--- src/rtl/alu_mc.sv ---
// Multi-cycle ALU with valid/ready handshake: single-cycle logic/arith/shift ops,
// iterative shift-add MUL and restoring DIVU/REMU, all results registered.
module alu_mc #(
   parameter int WIDTH   = 32,
   parameter int SHAMT_W = 5
) (
   input  logic             clk_i,
   input  logic             rst_i,
   input  logic             valid_i,
   output logic             ready_o,
   input  logic [WIDTH-1:0] data1_i,
   input  logic [WIDTH-1:0] data2_i,
   input  logic [3:0]       ALUCtrl_i,
   output logic             valid_o,
   output logic [WIDTH-1:0] data_o,
   output logic             zero_o
);

   localparam int CNT_W = SHAMT_W + 1;

   localparam logic [0:0] ST_IDLE = 1'b0;
   localparam logic [0:0] ST_CALC = 1'b1;

   localparam logic [3:0] OP_ADD  = 4'b0000;
   localparam logic [3:0] OP_SUB  = 4'b0001;
   localparam logic [3:0] OP_AND  = 4'b0010;
   localparam logic [3:0] OP_OR   = 4'b0011;
   localparam logic [3:0] OP_XOR  = 4'b0100;
   localparam logic [3:0] OP_SLL  = 4'b0101;
   localparam logic [3:0] OP_SRA  = 4'b0110;
   localparam logic [3:0] OP_SRL  = 4'b0111;
   localparam logic [3:0] OP_MUL  = 4'b1000;
   localparam logic [3:0] OP_DIVU = 4'b1001;
   localparam logic [3:0] OP_REMU = 4'b1010;

   localparam logic [1:0] K_MUL = 2'd0;
   localparam logic [1:0] K_DIV = 2'd1;
   localparam logic [1:0] K_REM = 2'd2;

   logic [0:0]       state_q, state_d;
   logic [CNT_W-1:0] cnt_q, cnt_d;
   logic [1:0]       kind_q, kind_d;
   logic [WIDTH-1:0] a_q, a_d;
   logic [WIDTH-1:0] b_q, b_d;
   logic [WIDTH-1:0] acc_q, acc_d;
   logic             valid_q, valid_d;
   logic [WIDTH-1:0] data_q, data_d;
   logic             zero_q, zero_d;

   logic [SHAMT_W-1:0] shamt_s;
   logic [WIDTH-1:0]   res1_s;
   logic               div_op_s;
   logic               multi_s;
   logic [WIDTH-1:0]   mul_acc_s;
   logic [WIDTH:0]     trial_s;
   logic [WIDTH:0]     diff_s;
   logic               qbit_s;
   logic [WIDTH-1:0]   rem_s;
   logic [WIDTH-1:0]   quo_s;

   assign shamt_s  = data2_i[SHAMT_W-1:0];
   assign div_op_s = (ALUCtrl_i == OP_DIVU) || (ALUCtrl_i == OP_REMU);
   assign multi_s  = (ALUCtrl_i == OP_MUL) || (div_op_s && (data2_i != {WIDTH{1'b0}}));

   // Single-cycle result, including the divide-by-zero short-circuit
   always_comb begin
      res1_s = {WIDTH{1'b0}};
      case (ALUCtrl_i)
         OP_ADD:  res1_s = data1_i + data2_i;
         OP_SUB:  res1_s = data1_i - data2_i;
         OP_AND:  res1_s = data1_i & data2_i;
         OP_OR:   res1_s = data1_i | data2_i;
         OP_XOR:  res1_s = data1_i ^ data2_i;
         OP_SLL:  res1_s = data1_i << shamt_s;
         OP_SRA:  res1_s = WIDTH'($signed(data1_i) >>> shamt_s);
         OP_SRL:  res1_s = data1_i >> shamt_s;
         OP_DIVU: res1_s = {WIDTH{1'b1}};
         OP_REMU: res1_s = data1_i;
         default: res1_s = {WIDTH{1'b0}};
      endcase
   end

   // One iteration step: acc_q is the product (MUL) or partial remainder (DIV),
   // a_q shifts the dividend out while the quotient bits shift in behind it
   assign mul_acc_s = acc_q + (b_q[0] ? a_q : {WIDTH{1'b0}});
   assign trial_s   = {acc_q, a_q[WIDTH-1]};
   assign diff_s    = trial_s - {1'b0, b_q};
   assign qbit_s    = (trial_s >= {1'b0, b_q});
   assign rem_s     = qbit_s ? diff_s[WIDTH-1:0] : trial_s[WIDTH-1:0];
   assign quo_s     = {a_q[WIDTH-2:0], qbit_s};

   // Next-state and result selection
   always_comb begin
      state_d = state_q;
      cnt_d   = cnt_q;
      kind_d  = kind_q;
      a_d     = a_q;
      b_d     = b_q;
      acc_d   = acc_q;
      valid_d = 1'b0;
      data_d  = data_q;
      case (state_q)
         ST_IDLE: begin
            if (valid_i) begin
               if (multi_s) begin
                  state_d = ST_CALC;
                  cnt_d   = CNT_W'(WIDTH);
                  a_d     = data1_i;
                  b_d     = data2_i;
                  acc_d   = {WIDTH{1'b0}};
                  if (ALUCtrl_i == OP_MUL) begin
                     kind_d = K_MUL;
                  end else if (ALUCtrl_i == OP_DIVU) begin
                     kind_d = K_DIV;
                  end else begin
                     kind_d = K_REM;
                  end
               end else begin
                  valid_d = 1'b1;
                  data_d  = res1_s;
               end
            end else begin
               state_d = ST_IDLE;
            end
         end
         ST_CALC: begin
            cnt_d = cnt_q - CNT_W'(1);
            if (kind_q == K_MUL) begin
               acc_d = mul_acc_s;
               a_d   = a_q << 1;
               b_d   = b_q >> 1;
            end else begin
               acc_d = rem_s;
               a_d   = quo_s;
            end
            if (cnt_q == CNT_W'(1)) begin
               state_d = ST_IDLE;
               valid_d = 1'b1;
               case (kind_q)
                  K_MUL:   data_d = mul_acc_s;
                  K_DIV:   data_d = quo_s;
                  default: data_d = rem_s;
               endcase
            end else begin
               state_d = ST_CALC;
            end
         end
         default: state_d = ST_IDLE;
      endcase
      zero_d = (data_d == {WIDTH{1'b0}});
   end

   // State and output registers
   always_ff @(posedge clk_i or negedge rst_i) begin
      if (!rst_i) begin
         state_q <= ST_IDLE;
         cnt_q   <= {CNT_W{1'b0}};
         kind_q  <= K_MUL;
         a_q     <= {WIDTH{1'b0}};
         b_q     <= {WIDTH{1'b0}};
         acc_q   <= {WIDTH{1'b0}};
         valid_q <= 1'b0;
         data_q  <= {WIDTH{1'b0}};
         zero_q  <= 1'b1;
      end else begin
         state_q <= state_d;
         cnt_q   <= cnt_d;
         kind_q  <= kind_d;
         a_q     <= a_d;
         b_q     <= b_d;
         acc_q   <= acc_d;
         valid_q <= valid_d;
         data_q  <= data_d;
         zero_q  <= zero_d;
      end
   end

   assign ready_o = (state_q == ST_IDLE);
   assign valid_o = valid_q;
   assign data_o  = data_q;
   assign zero_o  = zero_q;

endmodule

--- config.mk ---
export PLATFORM = asap7
export DESIGN_NAME = alu_mc
export DESIGN_NICKNAME = d
export VERILOG_FILES = /design/src/rtl/alu_mc.sv
export SDC_FILE = /design/constraint.sdc
export NUM_CORES = 1
export LEC_CHECK = 0
export ABC_AREA = 1
export BUFFER_PORTS_ARGS = -buffer_cell BUFx2_ASAP7_75t_R
export CAP_MARGIN = 30
export CORE_MARGIN = 1
export CORE_UTILIZATION = 55
export CORNER = BC
export CTS_CLUSTER_DIAMETER = 15
export DETAILED_ROUTE_END_ITERATION = 7
export PLACE_DENSITY = 0.75
export SLEW_MARGIN = 5
export SYNTH_ARGS = -nofsm -noshare
export SYNTH_HDL_FRONTEND = slang
export SYNTH_SLANG_ARGS = --single-unit
export TNS_END_PERCENT = 10
--- constraint.sdc ---
# times in ps, capacitances in fF
create_clock -name clk_i -period 490 [get_ports clk_i]
set_input_delay 0 -clock clk_i [delete_from_list [all_inputs] [get_ports clk_i]]
set_output_delay 0 -clock clk_i [all_outputs]
set_load 0.5 [all_outputs]
Word-level counts from Yosys, hierarchy flattened
Cells that the tools add are included.
- bitwise logic cells: 4
- mux-type cells: 33
- shift-type cells: 3
- add/sub/neg operators: 5
- reduce and logical (&&, ||, !) cells: 10
- order comparisons: 1
- equality and inequality tests: 15
- operators by type and width (operator ; number):
    $mux W32 ; 13
    $pmux W32 S10 ; 1
    $pmux W32 S2 ; 5
    $add A32 B32 Y32 ; 2
    $sub A32 B32 Y32 ; 2
    $ge A33 B32 Y1 ; 1
    $and A32 B32 Y32 ; 1
    $logic_not A32 Y1 ; 1
    $or A32 B32 Y32 ; 1
    $reduce_bool A32 Y1 ; 1
    $shl A32 B5 Y32 ; 1
    $shr A32 B5 Y32 ; 1
    $sshr A32 B5 Y32 ; 1
    $xor A32 B32 Y32 ; 1
    $eq A4 B3 Y1 const B ; 4
    $eq A4 B4 Y1 const B ; 3
    $mux W6 ; 2
    $pmux W6 S2 ; 1
    $eq A4 B2 Y1 const B ; 2
    $mux W1 ; 7
    $eq A6 B1 Y1 const B ; 1
    $reduce_and A3 Y1 ; 2
    $sub A6 B1 Y6 const B ; 1
    $eq A4 B1 Y1 const B ; 1
    11 further kinds ; 15
- flip-flop bits (word level): 139
- word-level logic and storage cells: 80

Logic depth before layout (Yosys ltp)
- word-level depth: 8
- depth in mapped cells: 26
- depth with buffers taken out: 24

Worst setup path before layout
OpenSTA, ideal clock, no wires.
- kind: reg2reg
- from: register b_q[0]
- to: register zero_q, in the netlist zero_o
- setup time: 14.8 ps
- cell stages (with the launch flop): 23
- required time: 475.2 ps
- setup slack: 108.9 ps
- arrival time: 366.3 ps
- path through: DFFASRHQNx1 -> BUFx2 -> BUFx2 -> BUFx2 -> NOR2x1 -> FAx1 -> NAND2x1 -> AOI21x1 -> NAND2x1 -> NAND2x1 -> AO21x1 -> XNOR2x2 -> NOR2x1 -> AO21x1 -> NAND2x1 -> AOI21x1 -> OAI21x1 -> NAND2x1 -> NOR2x1 -> NAND3x1 -> NOR2x1 -> NAND2x1 -> NOR2x2
- longest elaborated chain between the ends: 6
- RTL lines (element ; RTL line ; source):
    start: declaration ; 44 ; logic [WIDTH-1:0] b_q, b_d;
    start signal: assignment ; 160 ; b_q <= {WIDTH{1'b0}};
    $sub A32 B32 Y32, or another cell as far along ; 87 ; assign diff_s = trial_s - {1'b0, b_q};
    $mux W32 or $add A32 B32 Y32 (tied branches) ; 89, 85 ;
    $pmux W32 S2 (*) ; 139 ; case (kind_q)
    $mux W32 (*) ; 136 ; if (cnt_q == CNT_W'(1)) begin
    $pmux W32 S2 (*) ; 102 ; case (state_q)
    net data_d[12] ; 47 ; logic [WIDTH-1:0] data_q, data_d;
    $logic_not A32 Y1 (*) ; 150 ; zero_d = (data_d == {WIDTH{1'b0}});
    net zero_d ; 48 ; logic zero_q, zero_d;
    end signal: assignment ; 174 ; zero_q <= zero_d;
    end: declaration ; 48 ;
The timed path passes the listed nets; every way through them passes the cells marked *.
A chain may end at the register's enable or synchronous reset.

Final worst setup path
- from: register b_q[1]
- to: register zero_q, in the netlist zero_o
- longest elaborated chain between the ends: 6
- RTL lines (element ; RTL line ; source):
    $sub A32 B32 Y32 or $ge A33 B32 Y1 (tied branches) ; 87, 88 ;
    $mux W32 (*) ; 89 ; assign rem_s = qbit_s ? diff_s[WIDTH-1:0] : trial_s[WIDTH-1:0];
    $pmux W32 S2 (*) ; 139 ;
    $mux W32 (*) ; 136 ;
    $pmux W32 S2 (*) ; 102 ;
    net data_d[8] ; 47 ;
    $logic_not A32 Y1 (*) ; 150 ;
    net zero_d ; 48 ;
Marked as above.

==> flow_metrics.py <==
metrics = {
    "status": {
        "status": "complete, no violations",
    },
    "setup_path": {
        "crit_path_max_incr_delay_ps": 56,
        "worstPathCellList": "INVx1, NAND2x1, NAND2x1, OAI21x1, AOI21x1, OAI21x1, AOI21x1, OAI21x1, AOI21x1, BUFx6f, AND2x2, AO21x1, INVx1, AO21x1, NAND2x1, NAND2x1, NOR2x1, NAND3x1, NOR2x1, NAND2x1, NOR2x2",
        "endpoint_kind": "flip-flop",
        "reg2reg_from": "b_q[1]",
        "path_max_fanout": 53,
        "timing.critical_path.to": "zero_o",
        "r2r_slack_ps": 52,
        "start_kind": "flip-flop",
        "cp_top_family": "simple AND/OR/NAND/NOR gates",
        "cp.depth": 21,
        "r2r-end": "zero_o",
        "critPathLaunch": "b_q[1]",
        "r2r_cells": 21,
        "cpMaxStageDelayCell": "DFFASRHQNx1",
        "crit_buf_inv": 3,
        "worstSetupPathType": "reg -> reg",
        "worstPathRequired_ps": 545,
        "cpMostUsedCell": "NAND2x1",
        "cp.arrival_ps": 494,
    },
    "pwr": {
        "power.density_nw_per_um2": 15340,
        "power.leakage_nw": 235.2,
        "peakVddDrop_mv": 10.17,
    },
    "floorplan": {
        "rows": 96,
        "dieWidth_um": 28.05,
        "start_util_pct": 55.43,
        "die_h_um": 28.05,
        "core_um2": 673.2,
        "ioPinCount": 106,
        "fp.dieArea_um2": 786.7,
    },
    "worst_hold_path": {
        "holdCritStartpoint": "data1_i[28]",
        "worstHoldPathType": "in -> reg",
        "hold_path_depth": 5,
    },
    "timing": {
        "slew_headroom_pct": 36.93,
        "grt_setup_unrepaired": "false",
        "setup_violations": 0,
        "tns_ps": 0,
        "timing_hold_violations_final": 0,
        "slew_viol_final": 0,
        "fin_crit_ps": 438.3,
        "worstMarginPinSlew_ps": 201.8,
        "min_period_over_period_pct": 89.44,
        "max_freq_mhz": 2282,
        "hold_slack_ps": 2.275,
        "fin_skew_ps": 7.935,
    },
    "final_layout": {
        "fillers": 4011,
        "final_cell_mix": "INVx1, NOR2x1, AO21x1, NAND2x1, AOI21x1",
        "fin_nets": 3886,
        "antennaDiodeCount": 0,
        "syn_to_final_growth_pct": 7.477,
        "drive_above_1_share_pct": 22.07,
        "final_core_util_pct": 59.58,
        "layout.cells.most_common": "INVx1",
    },
    "detailed_routing": {
        "vias": 33070,
        "drtIter0Drc": 840,
        "wl_per_cell_um": 2.779,
        "ant_nets": 0,
        "routed_wl_mm": 11.30,
        "dr.pass1.iters": 4,
        "wl_m3_mm": 5.595,
        "wirelength_m2_mm": 3.425,
        "vias_per_cell": 8.132,
        "route.detailed.drc": 0,
        "wl_m4_mm": 1.784,
    },
    "place": {
        "port-buffer-count": 105,
        "hpwlAfterDp_mm": 9.171,
        "place_congestion": 0.6785,
    },
    "logic_synthesis": {
        "synth_cells": 3567,
        "syn_avg_cell_area_um2": 0.1046,
        "synth_top_area_share_pct": 14.12,
        "synth_seq_cells": 139,
        "post-synth-top-area-cell": "DFFASRHQNx1",
        "async_flop_share_pct": 100.0,
        "yosys-top-cells-area": "DFFASRHQNx1, NOR2x1, AO21x1, NAND2x1, AOI21x1",
        "synth_cell_types": 41,
        "yosysWarnings": 1,
        "syn-cell-area_um2": 373.2,
        "synth-seq-area-share_pct": 14.12,
        "synth_flop_cell": "DFFASRHQNx1",
    },
    "cts": {
        "clock-root-buffer": "BUFx8",
        "clkTransAtPathRegs_ps": 11,
        "cts-resized-gates": 0,
        "clock_sinks": 139,
        "clk_latency_ps": 63,
        "cts_max_path_buffers": 2,
        "numCtsBuffers": 17,
        "cts_setup_buffers": 0,
        "htreeDepth": 4,
        "cts_tree": "built",
    },
    "job": {
        "maxCapViolCount": 0,
    },
    "global_route": {
        "grt_pass1_wl_mm": 16.55,
        "grt_pass1_vias": 28840,
        "grt-ovfl-total": 0,
        "grt_max_degree": 83,
        "grt.total_usage_pct": 16.92,
    },
}
-- how the worst min path moves through the flow --
stage / end / slack (ps)
final: a_q[28] / 2
after global routing: data_o[24] / 0.3
after CTS: data_o[24] / 0.5
after detailed placement: a_q[30] / 17
after global placement: a_q[30] / 18
after floorplan: zero_o / -26
-- power by group --
| group | total (W) | switching, W | internal [W] | leakage [nW] |
|---|---|---|---|---|
| Combinational | 0.00467 | 0.00269 | 0.00197 | 213 |
| Clock | 0.000583 | 0.000243 | 0.000340 | 6.66 |
| Sequential | 0.000904 | 0.000223 | 0.000681 | 15.5 |
-- cell families after synthesis --
kind of cell             after synthesis  share of synthesized area (%)
adder cells (fa/ha/maj)               10                         0.4102
XOR/XNOR                             101                          4.340
buffers and inverters                668                          9.587
flip-flops                           139                          14.12
AO/OA/AOI/OAI                       1325                          38.50
other                                  1                        0.01172
AND/OR/NAND/NOR                     1323                          33.03
-- routing by layer --
layer	part of all wire, %	track usage [%]	up-vias
M1	-	-	12140
M2	30	37.24	17730
M3	50	35.12	2786
M4	16	5.233	392
M5	4.2	4.647	22
M6	0.19	0	0
M7	0	0	-
-- metrics by stage --
stage / power [W] / cell area, um2 / setup slack [ps] / cells
6_report: 0.006155 / 401.1 / 51.73 / 4066
5_1_grt: 0.006345 / 401.1 / 45.25 / 4066
4_1_cts: 0.006099 / 401.0 / 62.99 / 4064
3_5_place_dp: 0.005465 / 382.6 / 59.06 / 3890
3_3_place_gp: 0.005436 / 382.6 / 66.81 / 3890
2_1_floorplan: 0.004930 / 379.2 / 108.9 / 3705
-- synth_stat cells (all sizes together) (58+ instances only) --
library cell	instances
AND2	239
AND3	80
AO21	443
AO22	74
AOI21	305
BUF	201
DFFASRHQN	139
INV	467
NAND2	427
NAND3	58
NOR2	466
OA21	100
OAI21	301
XOR2	65
-- what timing repair did --
| item | in CTS | in global routing |
|---|---|---|
| endpoints found under the hold margin | 111 | 2 |
| hold buffers | 142 | 2 |
| endpoints found under the setup margin | 0 | 0 |
-- state kept, by name (all words and copies together), names as in the netlist --
name and flops:
a_q 32, acc_q 32, b_q 32, data_o 32, cnt_q 6, kind_q 2, state_q 1, valid_o 1
zero_o 1
-- layout make-up --
type                    instances  area (um2)  area share, %
inverters                     467       20.56          5.125
flip-flops and latches        139       52.69          13.14
repair buffers                289       22.02          5.489
clock inverters                14       2.610         0.6506
clock buffers                  18       5.380          1.341
tie cells                     139       6.080          1.516
well taps                     241       7.028          1.752
multi-input cells            2759       284.7          70.99
-- worst reg2reg max path, delay by kind of cell (launching register included) --
kind	cells	stage delay, ps
AOI/OAI and AO/OA	8	131
buffers and inverters	3	61
DFF	1	56
and+or+nand+nor	10	184
Note: power is estimated with default switching activity, not from simulation.
